$ cat src/rtl/led_event_scheduler.sv
// Round-robin time-sharing of one activity LED across NCH latched event channels.
// Optional feature macro LED_SCHED_BLINK_EN: LED blinks every BLINK_HALF cycles while a channel is shown.
module led_event_scheduler #(
  parameter int unsigned NCH          = 4,
  parameter int unsigned CNT_W        = 32,
  parameter int unsigned DEFAULT_HOLD = 2500000,
  parameter int unsigned GAP          = 250000,
  parameter int unsigned BLINK_HALF   = 125000
) (
  input  logic             i_clk,
  input  logic             i_reset,
  input  logic [NCH-1:0]   i_ev,
  input  logic             i_cfg_we,
  input  logic [CNT_W-1:0] i_cfg_hold,
  output logic             o_led,
  output logic [NCH-1:0]   o_led_sel,
  output logic [NCH-1:0]   o_pend,
  output logic             o_busy
);

  localparam int unsigned      PTR_W    = $clog2(NCH);
  localparam logic [CNT_W-1:0] HOLD_RST = CNT_W'(DEFAULT_HOLD);
  localparam logic [CNT_W-1:0] GAP_LEN  = CNT_W'(GAP);
  localparam logic [CNT_W-1:0] ONE      = CNT_W'(1);
  localparam logic [PTR_W-1:0] PTR_LAST = PTR_W'(NCH - 1);

  typedef enum logic [1:0] {
    S_IDLE,
    S_SHOW,
    S_GAP
  } state_t;

  state_t           r_state;
  state_t           w_state_nxt;
  logic [CNT_W-1:0] r_cnt;
  logic [CNT_W-1:0] w_cnt_nxt;
  logic [CNT_W-1:0] r_hold;
  logic [CNT_W-1:0] w_hold_eff;
  logic [PTR_W-1:0] r_ptr;
  logic [PTR_W-1:0] w_ptr_nxt;
  logic [NCH-1:0]   r_pend;
  logic [NCH-1:0]   w_pend_nxt;
  logic             r_led;
  logic             w_led_nxt;
  logic [NCH-1:0]   r_led_sel;
  logic [NCH-1:0]   w_sel_nxt;
  logic             r_busy;
  logic             w_busy_nxt;

  logic [NCH-1:0]   w_req;
  logic             w_any;
  logic [PTR_W-1:0] w_grant;
  logic [NCH-1:0]   w_grant_oh;
  logic [PTR_W-1:0] w_ptr_adv;
  logic             w_retrig;
  logic             w_load;

`ifdef LED_SCHED_BLINK_EN
  localparam logic [CNT_W-1:0] BLINK_LEN = CNT_W'(BLINK_HALF);
  logic [CNT_W-1:0] r_blink;
  logic [CNT_W-1:0] w_blink_nxt;
`else
  logic w_unused_blink;
  assign w_unused_blink = (BLINK_HALF == 0);
`endif

  // First requesting channel at or above ptr, wrapping around.
  function automatic logic [PTR_W-1:0] f_pick(input logic [NCH-1:0] req,
                                              input logic [PTR_W-1:0] ptr);
    logic [PTR_W-1:0] grant;
    logic             found;
    int unsigned      idx;
    grant = ptr;
    found = 1'b0;
    for (int unsigned i = 0; i < NCH; i++) begin
      idx = 32'(ptr) + i;
      if (idx >= NCH) idx = idx - NCH;
      if (!found && req[PTR_W'(idx)]) begin
        found = 1'b1;
        grant = PTR_W'(idx);
      end
    end
    return grant;
  endfunction

  assign w_req      = r_pend | i_ev;
  assign w_any      = |w_req;
  assign w_grant    = f_pick(w_req, r_ptr);
  assign w_grant_oh = NCH'(1) << w_grant;
  assign w_ptr_adv  = (w_grant == PTR_LAST) ? '0 : w_grant + PTR_W'(1);
  assign w_hold_eff = (r_hold == '0) ? ONE : r_hold;
  assign w_retrig   = |(i_ev & r_led_sel);

  // Next-state and next-output logic.
  always_comb begin
    w_state_nxt = r_state;
    w_cnt_nxt   = r_cnt;
    w_ptr_nxt   = r_ptr;
    w_pend_nxt  = r_pend;
    w_led_nxt   = r_led;
    w_sel_nxt   = r_led_sel;
    w_load      = 1'b0;
`ifdef LED_SCHED_BLINK_EN
    w_blink_nxt = r_blink;
`endif
    case (r_state)
      S_IDLE: begin
        w_led_nxt = 1'b0;
        w_sel_nxt = '0;
        w_load    = w_any;
      end
      S_SHOW: begin
        w_pend_nxt = r_pend | (i_ev & ~r_led_sel);
        if (w_retrig) begin
          w_cnt_nxt = w_hold_eff;
          w_led_nxt = 1'b1;
`ifdef LED_SCHED_BLINK_EN
          w_blink_nxt = BLINK_LEN;
`endif
        end else if (r_cnt <= ONE) begin
          w_led_nxt   = 1'b0;
          w_sel_nxt   = '0;
          w_cnt_nxt   = GAP_LEN;
          w_state_nxt = S_GAP;
        end else begin
          w_cnt_nxt = r_cnt - ONE;
`ifdef LED_SCHED_BLINK_EN
          if (r_blink <= ONE) begin
            w_led_nxt   = ~r_led;
            w_blink_nxt = BLINK_LEN;
          end else begin
            w_blink_nxt = r_blink - ONE;
          end
`endif
        end
      end
      S_GAP: begin
        if (r_cnt <= ONE) begin
          w_load      = w_any;
          w_state_nxt = S_IDLE;
        end else begin
          w_pend_nxt = r_pend | i_ev;
          w_cnt_nxt  = r_cnt - ONE;
        end
      end
      default: w_state_nxt = S_IDLE;
    endcase

    // Shared grant/load path for IDLE and end of GAP.
    if (w_load) begin
      w_state_nxt = S_SHOW;
      w_cnt_nxt   = w_hold_eff;
      w_led_nxt   = 1'b1;
      w_sel_nxt   = w_grant_oh;
      w_pend_nxt  = w_req & ~w_grant_oh;
      w_ptr_nxt   = w_ptr_adv;
`ifdef LED_SCHED_BLINK_EN
      w_blink_nxt = BLINK_LEN;
`endif
    end
  end

  assign w_busy_nxt = (w_state_nxt != S_IDLE);

  always_ff @(posedge i_clk) begin
    if (i_reset) r_state <= S_IDLE;
    else         r_state <= w_state_nxt;
  end

  always_ff @(posedge i_clk) begin
    if (i_reset) begin
      r_cnt     <= '0;
      r_hold    <= HOLD_RST;
      r_ptr     <= '0;
      r_pend    <= '0;
      r_led     <= 1'b0;
      r_led_sel <= '0;
      r_busy    <= 1'b0;
`ifdef LED_SCHED_BLINK_EN
      r_blink   <= '0;
`endif
    end else begin
      r_cnt     <= w_cnt_nxt;
      r_ptr     <= w_ptr_nxt;
      r_pend    <= w_pend_nxt;
      r_led     <= w_led_nxt;
      r_led_sel <= w_sel_nxt;
      r_busy    <= w_busy_nxt;
`ifdef LED_SCHED_BLINK_EN
      r_blink   <= w_blink_nxt;
`endif
      // A running count keeps its value; the new hold applies at the next load.
      if (i_cfg_we) r_hold <= i_cfg_hold;
    end
  end

  assign o_led     = r_led;
  assign o_led_sel = r_led_sel;
  assign o_pend    = r_pend;
  assign o_busy    = r_busy;

endmodule

$ cat config.mk
export PLATFORM = ihp-sg13g2
export DESIGN_NAME = led_event_scheduler
export DESIGN_NICKNAME = d
export VERILOG_FILES = /design/src/rtl/led_event_scheduler.sv
export SDC_FILE = /design/constraint.sdc
export NUM_CORES = 1
export LEC_CHECK = 0
export BUFFER_PORTS_ARGS = -buffer_cell sg13g2_buf_1
export CORE_AREA = 18 18 163 166
export DETAILED_ROUTE_END_ITERATION = 6
export DIE_AREA = 0 0 181 184
export SYNTH_ARGS = -nofsm -noshare
export SYNTH_HDL_FRONTEND = slang
export SYNTH_SLANG_ARGS = --single-unit
$ cat constraint.sdc
create_clock -name i_clk -period 1.75 [get_ports i_clk]
set_input_delay 0.175 -clock i_clk [delete_from_list [all_inputs] [get_ports i_clk]]
set_output_delay 0.175 -clock i_clk [all_outputs]
set_load 0.05 [all_outputs]
$ cat ihp-sg13g2_excerpts/config.mk
# Excerpt of ihp-sg13g2/config.mk
# The design's config.mk overrides what is set with ?=.
export DONT_USE_CELLS += \
sg13g2_lgcp_1 \
sg13g2_sighold \
sg13g2_slgcp_1 \
sg13g2_dfrbp_2
export MIN_ROUTING_LAYER    ?= Metal2
export MAX_ROUTING_LAYER    ?= Metal5
$ cat ihp-sg13g2_excerpts/tech.lef
# Excerpt of ihp-sg13g2/lef/sg13g2_tech.lef
LAYER Metal1
  TYPE ROUTING ;
  DIRECTION HORIZONTAL ;
  PITCH 0.42 ;
  WIDTH 0.16 ;
END Metal1
LAYER Metal2
  TYPE ROUTING ;
  DIRECTION VERTICAL ;
  PITCH 0.48 ;
  WIDTH 0.20 ;
END Metal2
LAYER Metal3
  TYPE ROUTING ;
  DIRECTION HORIZONTAL ;
  PITCH 0.42 ;
  WIDTH 0.20 ;
END Metal3
LAYER Metal4
  TYPE ROUTING ;
  DIRECTION VERTICAL ;
  PITCH 0.48 ;
  WIDTH 0.20 ;
END Metal4
LAYER Metal5
  TYPE ROUTING ;
  DIRECTION HORIZONTAL ;
  PITCH 0.42 ;
  WIDTH 0.20 ;
END Metal5
# Excerpt of ihp-sg13g2/lef/sg13g2_stdcell.lef
SITE CoreSite
  CLASS CORE ;
  SIZE 0.48 BY 3.78 ;
END CoreSite
$ cat ihp-sg13g2_excerpts/setRC.tcl
# Excerpt of ihp-sg13g2/setRC.tcl
# kohm/um and pF/um, for estimates until the routed wires are extracted.
set_layer_rc -layer Metal2 -resistance 2.53519E-03 -capacitance 1.69121E-04
set_layer_rc -layer Metal3 -resistance 1.54329E-03 -capacitance 1.82832E-04
set_layer_rc -layer Metal4 -resistance 6.31424E-04 -capacitance 1.66454E-04
set_layer_rc -layer Metal5 -resistance 6.84051E-04 -capacitance 8.57431E-05
set_wire_rc -signal -resistance 2.07259E-03 -capacitance 1.73072E-04
set_wire_rc -clock -resistance 2.48603E-03 -capacitance 1.44812E-04
$ cat ihp-sg13g2_excerpts/cells.lib
/* Excerpt of the cell library that the flow read, with its values unchanged. Cells: for some kinds
   of gate, the type with the most instances after synthesis (run 1). It also covers part of the
   worst setup path after layout (run 1). Some of that path's arcs have their delay table, in full.
   Where several tables fit an arc's edges, the slowest sets its delay; tables that set no delay on
   this path are left out. Everything else is left out. */
/* ihp-sg13g2/lib/sg13g2_stdcell_typ_1p20V_25C.lib */
library (sg13g2_stdcell_typ_1p20V_25C) {
  delay_model : table_lookup;
  capacitive_load_unit (1,pf);
  leakage_power_unit : "1pW";
  time_unit : "1ns";
  voltage_unit : "1V";
  nom_temperature : 25;
  nom_voltage : 1.2;
  operating_conditions (sg13g2_stdcell_typ_1p20V_25C) {
    process : 1;
    temperature : 25;
    voltage : 1.2;
  }
  lu_table_template (TIMING_DELAY_7x7ds1) {
    variable_1 : input_net_transition;
    variable_2 : total_output_net_capacitance;
  }
  cell (sg13g2_a21oi_1) {
    area : 9.072;
    cell_leakage_power : 114.477;
    pin (Y) {
      direction : "output";
      function : "!((A1*A2)+B1)";
      max_capacitance : 0.3;
      timing () {
        related_pin : "B1";
        timing_sense : negative_unate;
        timing_type : combinational;
        when : "(A1 * !A2)";
        cell_fall (TIMING_DELAY_7x7ds1) {
          index_1 ("0.0186, 0.0966, 0.174, 0.3294, 0.6408, 1.263, 2.5074");
          index_2 ("0.001, 0.0234, 0.039, 0.0648, 0.108, 0.18, 0.3");
          values ( \
            "0.0222611, 0.0743531, 0.10908, 0.166455, 0.262454, 0.422416, 0.68893", \
            "0.0440485, 0.120523, 0.158282, 0.216673, 0.31273, 0.47274, 0.739557", \
            "0.0556424, 0.155019, 0.199287, 0.263072, 0.361697, 0.521813, 0.78804", \
            "0.0705636, 0.206756, 0.263456, 0.340963, 0.451861, 0.618426, 0.885465", \
            "0.0902977, 0.282609, 0.35997, 0.462048, 0.600134, 0.793414, 1.07854", \
            "0.11463, 0.387467, 0.498386, 0.638619, 0.826027, 1.07259, 1.41312", \
            "0.142128, 0.521548, 0.682962, 0.887897, 1.14802, 1.48885, 1.93339" \
          );
        }
      }
    }
    pin (A1) {
      direction : "input";
      capacitance : 0.00301392;
    }
    pin (A2) {
      direction : "input";
      capacitance : 0.00304949;
    }
    pin (B1) {
      direction : "input";
      capacitance : 0.00287829;
    }
  }
  cell (sg13g2_and4_1) {
    area : 14.5152;
    pin (X) {
      direction : "output";
      function : "(A*B*C*D)";
      max_capacitance : 0.3;
      timing () {
        related_pin : "D";
        timing_sense : positive_unate;
        timing_type : combinational;
        cell_rise (TIMING_DELAY_7x7ds1) {
          index_1 ("0.0186, 0.0966, 0.174, 0.3294, 0.6408, 1.263, 2.5074");
          index_2 ("0.001, 0.0234, 0.039, 0.0648, 0.108, 0.18, 0.3");
          values ( \
            "0.139669, 0.222515, 0.268042, 0.340424, 0.460277, 0.659686, 0.992166", \
            "0.167619, 0.250848, 0.296248, 0.368772, 0.488779, 0.688332, 1.02136", \
            "0.188147, 0.272422, 0.317811, 0.390374, 0.51056, 0.710065, 1.04319", \
            "0.219707, 0.306693, 0.352879, 0.425586, 0.545731, 0.74549, 1.07782", \
            "0.266848, 0.358678, 0.406037, 0.478739, 0.599117, 0.799065, 1.13135", \
            "0.328531, 0.433812, 0.482444, 0.556144, 0.67682, 0.876498, 1.209", \
            "0.406744, 0.535035, 0.590055, 0.667628, 0.790693, 0.991839, 1.32368" \
          );
        }
      }
    }
    pin (A) {
      direction : "input";
      capacitance : 0.00236977;
    }
    pin (B) {
      direction : "input";
      capacitance : 0.00249579;
    }
    pin (C) {
      direction : "input";
      capacitance : 0.00249119;
    }
    pin (D) {
      direction : "input";
      capacitance : 0.00249915;
    }
  }
  cell (sg13g2_dfrbpq_1) {
    area : 48.9888;
    cell_leakage_power : 510.516;
    pin (Q) {
      direction : "output";
      function : "IQ";
      max_capacitance : 0.3;
    }
    pin (CLK) {
      direction : "input";
      capacitance : 0.00276968;
    }
    pin (D) {
      direction : "input";
      capacitance : 0.00141962;
    }
    pin (RESET_B) {
      direction : "input";
      capacitance : 0.00508666;
    }
    ff (IQ,IQN) {
      clear : "RESET_B'";
      clocked_on : "CLK";
      next_state : "D";
    }
  }
  cell (sg13g2_nand2_1) {
    area : 7.2576;
    cell_leakage_power : 81.2456;
    pin (Y) {
      direction : "output";
      function : "!(A*B)";
      max_capacitance : 0.3;
    }
    pin (A) {
      direction : "input";
      capacitance : 0.00288593;
    }
    pin (B) {
      direction : "input";
      capacitance : 0.00297812;
    }
  }
  cell (sg13g2_nor4_2) {
    area : 21.7728;
    pin (Y) {
      direction : "output";
      function : "!(A+B+C+D)";
      max_capacitance : 0.6;
      timing () {
        related_pin : "B";
        timing_sense : negative_unate;
        timing_type : combinational;
        cell_rise (TIMING_DELAY_7x7ds1) {
          index_1 ("0.0186, 0.0966, 0.174, 0.3294, 0.6408, 1.263, 2.5074");
          index_2 ("0.001, 0.0468, 0.078, 0.1296, 0.216, 0.36, 0.6");
          values ( \
            "0.106402, 0.381209, 0.565723, 0.870422, 1.38039, 2.23012, 3.64633", \
            "0.131772, 0.407908, 0.592791, 0.898184, 1.40872, 2.25888, 3.6756", \
            "0.148284, 0.429142, 0.614416, 0.91995, 1.43094, 2.28123, 3.69725", \
            "0.171035, 0.469407, 0.655678, 0.961455, 1.47611, 2.32276, 3.73989", \
            "0.198486, 0.541047, 0.735455, 1.04524, 1.55715, 2.40812, 3.82583", \
            "0.229612, 0.652975, 0.869757, 1.19948, 1.724, 2.5772, 3.99471", \
            "0.283305, 0.82364, 1.08197, 1.45514, 2.02385, 2.90841, 4.33699" \
          );
        }
      }
    }
    pin (A) {
      direction : "input";
      capacitance : 0.00575888;
    }
    pin (B) {
      direction : "input";
      capacitance : 0.00571716;
    }
    pin (C) {
      direction : "input";
      capacitance : 0.00567206;
    }
    pin (D) {
      direction : "input";
      capacitance : 0.00553397;
    }
  }
}
# [Use of the excerpt's cells after synthesis (run 1)]
[synth_cell_usage] lib_cell="dfrbpq_1" n=78 area_um2=3821.1
[synth_cell_usage] lib_cell="nand2_1" n=59 area_um2=428.2
[synth_cell_usage] lib_cell="a21oi_1" n=49 area_um2=444.5
[synth_cell_usage] lib_cell="and4_1" n=7 area_um2=101.6
[synth_cell_usage] lib_cell="nor4_2" n=5 area_um2=108.9
[synth_cell_usage] lib_cell="other types (29)" n=354 area_um2=3375.8
[synth_cell_usage] lib_cell="all cells" n=552 area_um2=8280.1

# [Slew, load and delay along the final worst setup path (run 1)]
# Extracted parasitics: loads include the wires, and delays are computed at the effective capacitance, not at the whole load.
[layout_launch] path_kind="register to register" launch_clock_arrival_ns=0.2984
[layout_path_arcs] lib_cell="dfrbpq_1" arc="CLK to Q" edge_in_out="rise to fall" wire_delay_in_ns=0.0000 in_slew_ns=0.0274 fanout=3 load_pF=0.0152 cell_delay_ns=0.1933
[layout_path_arcs] lib_cell="nor4_2" arc="B to Y" edge_in_out="fall to rise" wire_delay_in_ns=0.0001 in_slew_ns=0.0548 fanout=2 load_pF=0.0122 cell_delay_ns=0.1853
[layout_path_arcs] lib_cell="buf_1" arc="A to X" edge_in_out="rise to rise" wire_delay_in_ns=0.0002 in_slew_ns=0.1614 fanout=3 load_pF=0.0137 cell_delay_ns=0.1384
[layout_path_arcs] lib_cell="and4_1" arc="D to X" edge_in_out="rise to rise" wire_delay_in_ns=0.0000 in_slew_ns=0.0667 fanout=4 load_pF=0.0207 cell_delay_ns=0.2298
[layout_path_arcs] lib_cell="nand4_1" arc="B to Y" edge_in_out="rise to fall" wire_delay_in_ns=0.0003 in_slew_ns=0.1073 fanout=1 load_pF=0.0076 cell_delay_ns=0.1548
[layout_path_arcs] lib_cell="buf_2" arc="A to X" edge_in_out="fall to fall" wire_delay_in_ns=0.0001 in_slew_ns=0.1235 fanout=5 load_pF=0.0285 cell_delay_ns=0.1435
[layout_path_arcs] lib_cell="a21oi_2" arc="A1 to Y" edge_in_out="fall to rise" wire_delay_in_ns=0.0005 in_slew_ns=0.0577 fanout=3 load_pF=0.0124 cell_delay_ns=0.0898
[layout_path_arcs] lib_cell="buf_2" arc="A to X" edge_in_out="rise to rise" wire_delay_in_ns=0.0001 in_slew_ns=0.0904 fanout=6 load_pF=0.0322 cell_delay_ns=0.1386
[layout_path_arcs] lib_cell="a21oi_1" arc="B1 to Y" edge_in_out="rise to fall" wire_delay_in_ns=0.0005 in_slew_ns=0.0760 fanout=1 load_pF=0.0090 cell_delay_ns=0.0633
[layout_path_arcs] lib_cell="o21ai_1" arc="A2 to Y" edge_in_out="fall to rise" wire_delay_in_ns=0.0002 in_slew_ns=0.1203 fanout=1 load_pF=0.0079 cell_delay_ns=0.1460
[layout_path_end] arrival_ns=1.7832 t_required_ns=1.8977 setup_slack_ns=0.1144

==> results of run 1 <==
-- final cells by class --
type | instances | area [um2]
tie cells | 78 | 566.1
flip-flops and latches | 78 | 3821
inverters | 22 | 119.8
fillers | 1214 | 10460
clock inverters | 2 | 10.89
clock buffers | 17 | 749.3
multi-input cells | 411 | 4012
repair buffers | 125 | 1018
-- critical path: stages (launching register included) --
cell and delay (ns):
dfrbpq_1 0.19, nor4_2 0.19, buf_1 0.14, and4_1 0.23
nand4_1 0.15, buf_2 0.14, a21oi_2 0.09, buf_2 0.14
a21oi_1 0.06, o21ai_1 0.15
-- placed cells by master (no fill, tap or decap), types with 6 or more instances in the layout --
| cell | instances |
|---|---|
| inv_1 | 24 |
| nor3_1 | 19 |
| a21oi_1 | 49 |
| buf_16 | 16 |
| nor4_1 | 24 |
| nand2b_1 | 38 |
| and4_1 | 7 |
| o21ai_1 | 47 |
| nor2_1 | 36 |
| dfrbpq_1 | 78 |
| a22oi_1 | 21 |
| buf_8 | 6 |
| buf_2 | 12 |
| a221oi_1 | 9 |
| nand4_1 | 11 |
| nor4_2 | 10 |
| buf_1 | 107 |
| nor2b_1 | 12 |
| and2_1 | 10 |
| nand3_1 | 22 |
| nand2_1 | 59 |
| tiehi | 78 |
| a21o_1 | 11 |
-- flip-flops by register name, indices dropped and copies added (netlist names) --
register	flops
o_pend	4
o_busy	1
o_led	1
r_state	2
r_cnt	32
o_led_sel	4
r_ptr	2
r_hold	32
-- power breakdown --
group / internal, mW / total [mW] / switching (mW)
combinational: 0.383 / 1.03 / 0.649
clock: 1.37 / 1.96 / 0.588
sequential: 2.66 / 2.79 / 0.124
total: 4.42 / 5.78 / 1.36
-- cell families (layout without fill, tap and decap cells) --
family | after synthesis | in the layout
buffers and inverters | 62 | 166
AO/OA/AOI/OAI | 139 | 139
XOR/XNOR | 2 | 2
other | 1 | 78
AND/OR/NAND/NOR | 270 | 270
flip-flops | 78 | 78
-- worst max path at each step --
stage / startpoint / to / slack, ns / depth (start not counted)
after global placement: r_cnt[12] / r_cnt[21] / 0.07 / 8
final: r_cnt[11] / r_cnt[21] / 0.11 / 9
after global routing: r_cnt[15] / r_cnt[22] / 0.006 / 9
after detailed placement: i_ev[1] / r_cnt[10] / -0.01 / 8
after CTS: r_cnt[12] / r_cnt[21] / 0.01 / 8
after floorplan: o_pend[0] / r_cnt[21] / 0.21 / 7
-- stage by stage --
stage	power (mW)	setup TNS, ns	cells	util
floorplan	3.502	0	629	-
global placement	3.782	0	712	0.4556
detailed placement	3.806	-0.03522	712	0.4556
CTS	5.781	0	731	0.4922
global route	6.006	0	733	0.4962
finish	5.777	0	733	0.4962
-- layer usage --
layer,vias to the layer above,track usage,share of wire
Metal5,-,0,0
Metal3,151,0.1184,0.45
Metal4,0,0.001231,0.049
Metal2,1981,0.1887,0.50
Metal1,2309,-,-
-- what timing repair did --
| item | 4_1_cts | 5_1_grt |
|---|---|---|
| hold buffers | 0 | 0 |
| setup endpoints to repair | 0 | 35 |
| resized for setup | 0 | 11 |
| setup buffers | 0 | 2 |
==> impl_metrics.ini, run 1 <==
[clock_network]
cts.path.max_buffers = 2
cts_tree = built
clkSinkCount = 78
cts_root_buffer = buf_8
clk_pin_slew_ns = 0.03
numCtsBuffers = 17
htree_levels = 4
insertion_delay_ns = 0.30

[synthesis]
synth_comb_area_leader = simple AND/OR/NAND/NOR gates
synth_ff_type = dfrbpq_1
synthCells = 552
ys_ff_latch = 78
synth_area_leaders = dfrbpq_1 46%, a21oi_1 5.4%, nand2_1 5.2%
synth_seq_area_share = 0.4615
synth_area_um2 = 8281
synth_compound_area_frac = 0.1689
yosys.area_share.simple = 0.3055
synthXorXnorAreaFrac = 0.003506
synthMuxAreaShare = 0
synth_top_area_share = 0.4615
yosys.cell_types.count = 34
yosysMostFrequentCell = dfrbpq_1
yosys.area.top_type = dfrbpq_1
synth.avg_cell_area_um2 = 15.00
synthTopCellsByCount = 78 x dfrbpq_1, 59 x nand2_1, 49 x a21oi_1
yosys_warnings = 1

[hold_path]
whs_path_depth = 3
hold_path_end = r_hold[0]
hp-start = i_cfg_hold[0]
hold_path_class = in -> reg

[power_and_ir_drop]
leakage_nw = 709.3
powerDensity_nw_per_um2 = 561.0
ir_drop_v = 0.01536

[setup_path]
regToRegStartpoint = r_cnt[11]
timing.rr.end = r_cnt[21]
critPathLaunchType = flop
crit_type = reg -> reg
critPathArrivalTime_ns = 1.78
critPathRequiredTime_ns = 1.90
cp-end-kind = flop
path_max_fanout = 6
reg2reg_depth = 9
ff2ff_setup_slack_ns = 0.11

[placed_design]
port_buffers = 48
dp.final_hpwl_um = 14590
placed_cell_area_um2 = 9455
pre_cts_ws_ns = -0.01311
place_congestion = 0.5247

[timing]
slew_headroom = 0.8570
drv_slew = 0
max_freq_mhz = 611.4
whs_ns = 0.04538
setup_violations = 0
setup_ws_ns = 0.1144
skew_ns = 0.009514
finalHoldViolCount = 0
rsz0062_at_grt = no
drv_fanout = 1
fin_crit_sh = 0.9346
worstMarginPinSlew_ns = 0.3585
post-route-min-period_ns = 1.636

[cells_and_area]
drive_above_1_share = 0.07503
final_nets = 772
syn2layout_area_growth_pct = 24.34
antenna_cells = 0
fin_area_um2 = 10300

[global_route]
grt_use_total = 0.07485
antenna_found_initial = 0
grt_pass1_vias = 4463
overflow = 0
grt_max_degree = 17
grt_first_pass_wirelength_um = 28750

[floorplan]
tapCellCount = 0
dieArea_um2 = 33300
num_rows = 38
die_h_um = 184
io_pins = 49
die_w_um = 181
core_um2 = 20750
start_util = 0.3990

[detailed_routing]
vias_per_cell = 6.059
ant_nets = 0
drt-metal2-wl_um = 9056
wl_metal3_um = 8180
vias = 4441
drc = 0
first_pass_iters = 5
wl_metal4_um = 893
finalWirelength_um = 18130
post_drt_wl_per_cell_um = 24.74
drt_iter0_drc = 294

[outcome]
outcome = finished with violations
violations = max-fanout violations

[job]
drv_cap = 0
(Power assumes the default switching activity.)
==> inputs of run 2 (changes only) <==
==> constraint.sdc (replaced) <==
create_clock -name i_clk -period 1.8 [get_ports i_clk]
set_input_delay 0.18 -clock i_clk [delete_from_list [all_inputs] [get_ports i_clk]]
set_output_delay 0.18 -clock i_clk [all_outputs]
set_load 0.05 [all_outputs]
==> impl_metrics.ini, run 2 (synthesis gave the netlist of run 1 again) <==
[setup_path]
worstPathCellList = nor4_1, and4_1, nand4_1, a21oi_2, buf_1, a221oi_1, o21ai_1
critPathArrivalTime_ns = 1.84
critPathRequiredTime_ns = 1.96
cpPeakStageDelay_ns = 0.30
cp_top_family = simple AND/OR/NAND/NOR gates
crit_type = reg -> reg
path_max_fanout = 8
cp-end-kind = flop
critPathLaunchType = flop
critPathBufInv = 1
slowest_stage = nor4_1
ff2ff_setup_slack_ns = 0.12

[timing]
max_freq_mhz = 594.7
fin_crit_sh = 0.9342
worstMarginPinSlew_ns = 0.3985
skew_ns = 0.005200
drv_slew = 0
whs_ns = 0.05469
setup_violations = 0
drv_fanout = 1
setup_tns_ns = 0
post-route-min-period_ns = 1.682
finalHoldViolCount = 0
rsz0062_at_grt = no
slew_headroom = 0.8411

[detailed_routing]
post_drt_wl_per_cell_um = 25.07
ant_nets = 0
vias = 4426
finalWirelength_um = 17930
drc = 0
first_pass_iters = 4
drt_iter0_drc = 294
vias_per_cell = 6.190

[power_and_ir_drop]
ir_drop_v = 0.02463
seq_power_share = 0.489
clockPowerShare = 0.342
p_total_mw = 5.566
powerDensity_nw_per_um2 = 552.9
p_comb_frac = 0.169
internal_power_mw = 4.263
netSwitchingFraction = 0.2340
leakage_nw = 715.8
p_sw_mw = 1.302

[global_route]
grt_pass1_vias = 4356
grt_first_pass_wirelength_um = 27860
antenna_found_initial = 0
overflow = 0
grt_use_total = 0.07285
grt_max_degree = 17

[job]
drv_cap = 0

[hold_path]
hold_path_class = in -> reg

[cells_and_area]
antenna_cells = 0
top_regs = r_cnt (32), r_hold (32)
layout_common_cells = 99 x buf_1, 78 x dfrbpq_1, 78 x tiehi
final_nets = 754
final_common_cell = buf_1
final_cells = 715
utilization = 0.4851
syn2layout_area_growth_pct = 21.56
drive_above_1_share = 0.05874

[floorplan]
core_um2 = 20750
start_util = 0.3990
die_h_um = 184
io_pins = 49
num_rows = 38
tapCellCount = 0
dieArea_um2 = 33300
die_w_um = 181

[outcome]
outcome = finished with violations
violations = max-fanout violations

[placed_design]
port_buffers = 48
place_inst = 695
place_congestion = 0.5034
dp.final_hpwl_um = 14260

[clock_network]
insertion_delay_ns = 0.30
clk_pin_slew_ns = 0.03
cts_tree = built
holdBufCountCts = 0
htree_levels = 4
cts_root_buffer = buf_8
numCtsBuffers = 17
clkSinkCount = 78
cts.path.max_buffers = 2
==> run 2: cell count changes in the layout (fill, tap and decap cells not counted) <==
cell,before,now
buf_1,107,99
buf_8,6,3
nor4_1,24,27
buf_4,1,0
buf_2,12,6
nor4_2,10,7
==> run 2: worst min-delay path, cell delays in order <==
cell and delay (ns):
buf_1 0.05, nand2_1 0.03, a21oi_1 0.05
==> run 2: what timing repair did <==
action,in CTS,in global routing
resized for setup,0,2
setup buffers,0,1
endpoints found under the setup margin,0,36
==> run 2: routing by layer <==
layer / GRT usage / routed length [um] / vias up
Metal2: 0.1782 / 8572 / 1989
Metal4: 0.0006838 / 1060 / 2
Metal1: - / - / 2280
Metal3: 0.1197 / 8268 / 155
Metal5: 0 / 24 / -
==> run 2: power by group through the flow <==
stage	logic [mW]	clock network, mW	registers [mW]
final	0.940	1.91	2.72
after floorplan	0.666	0	2.74
after global routing	1.04	2.00	2.74
after global placement	0.909	0	2.73
after CTS	0.927	1.93	2.72
after detailed placement	0.922	0	2.74
==> run 2: per-stage QoR <==
stage               area (um2)  setup WS, ns
CTS                      10040       0.05350
global placement          9275       0.07475
floorplan                 8840        0.2585
global route             10070      0.003623
finish                   10070        0.1185
detailed placement        9275       0.02603
==> run 2: worst paths after layout <==
check,from,to,cells after the start
setup / recovery,r_cnt[11],r_cnt[24],7
hold / removal,i_cfg_hold[0],r_hold[0],3
setup reg to reg,r_cnt[11],r_cnt[24],7
hold reg to reg,r_hold[1],r_cnt[1],2
==> run 2: area by class of cell <==
type                    count  area (um2)
clock buffers              17       749.3
fillers                  1239       10690
multi-input cells         411        3979
tie cells                  78       566.1
repair buffers            107       820.1
flip-flops and latches     78        3821
inverters                  22       119.8
clock inverters             2       10.89
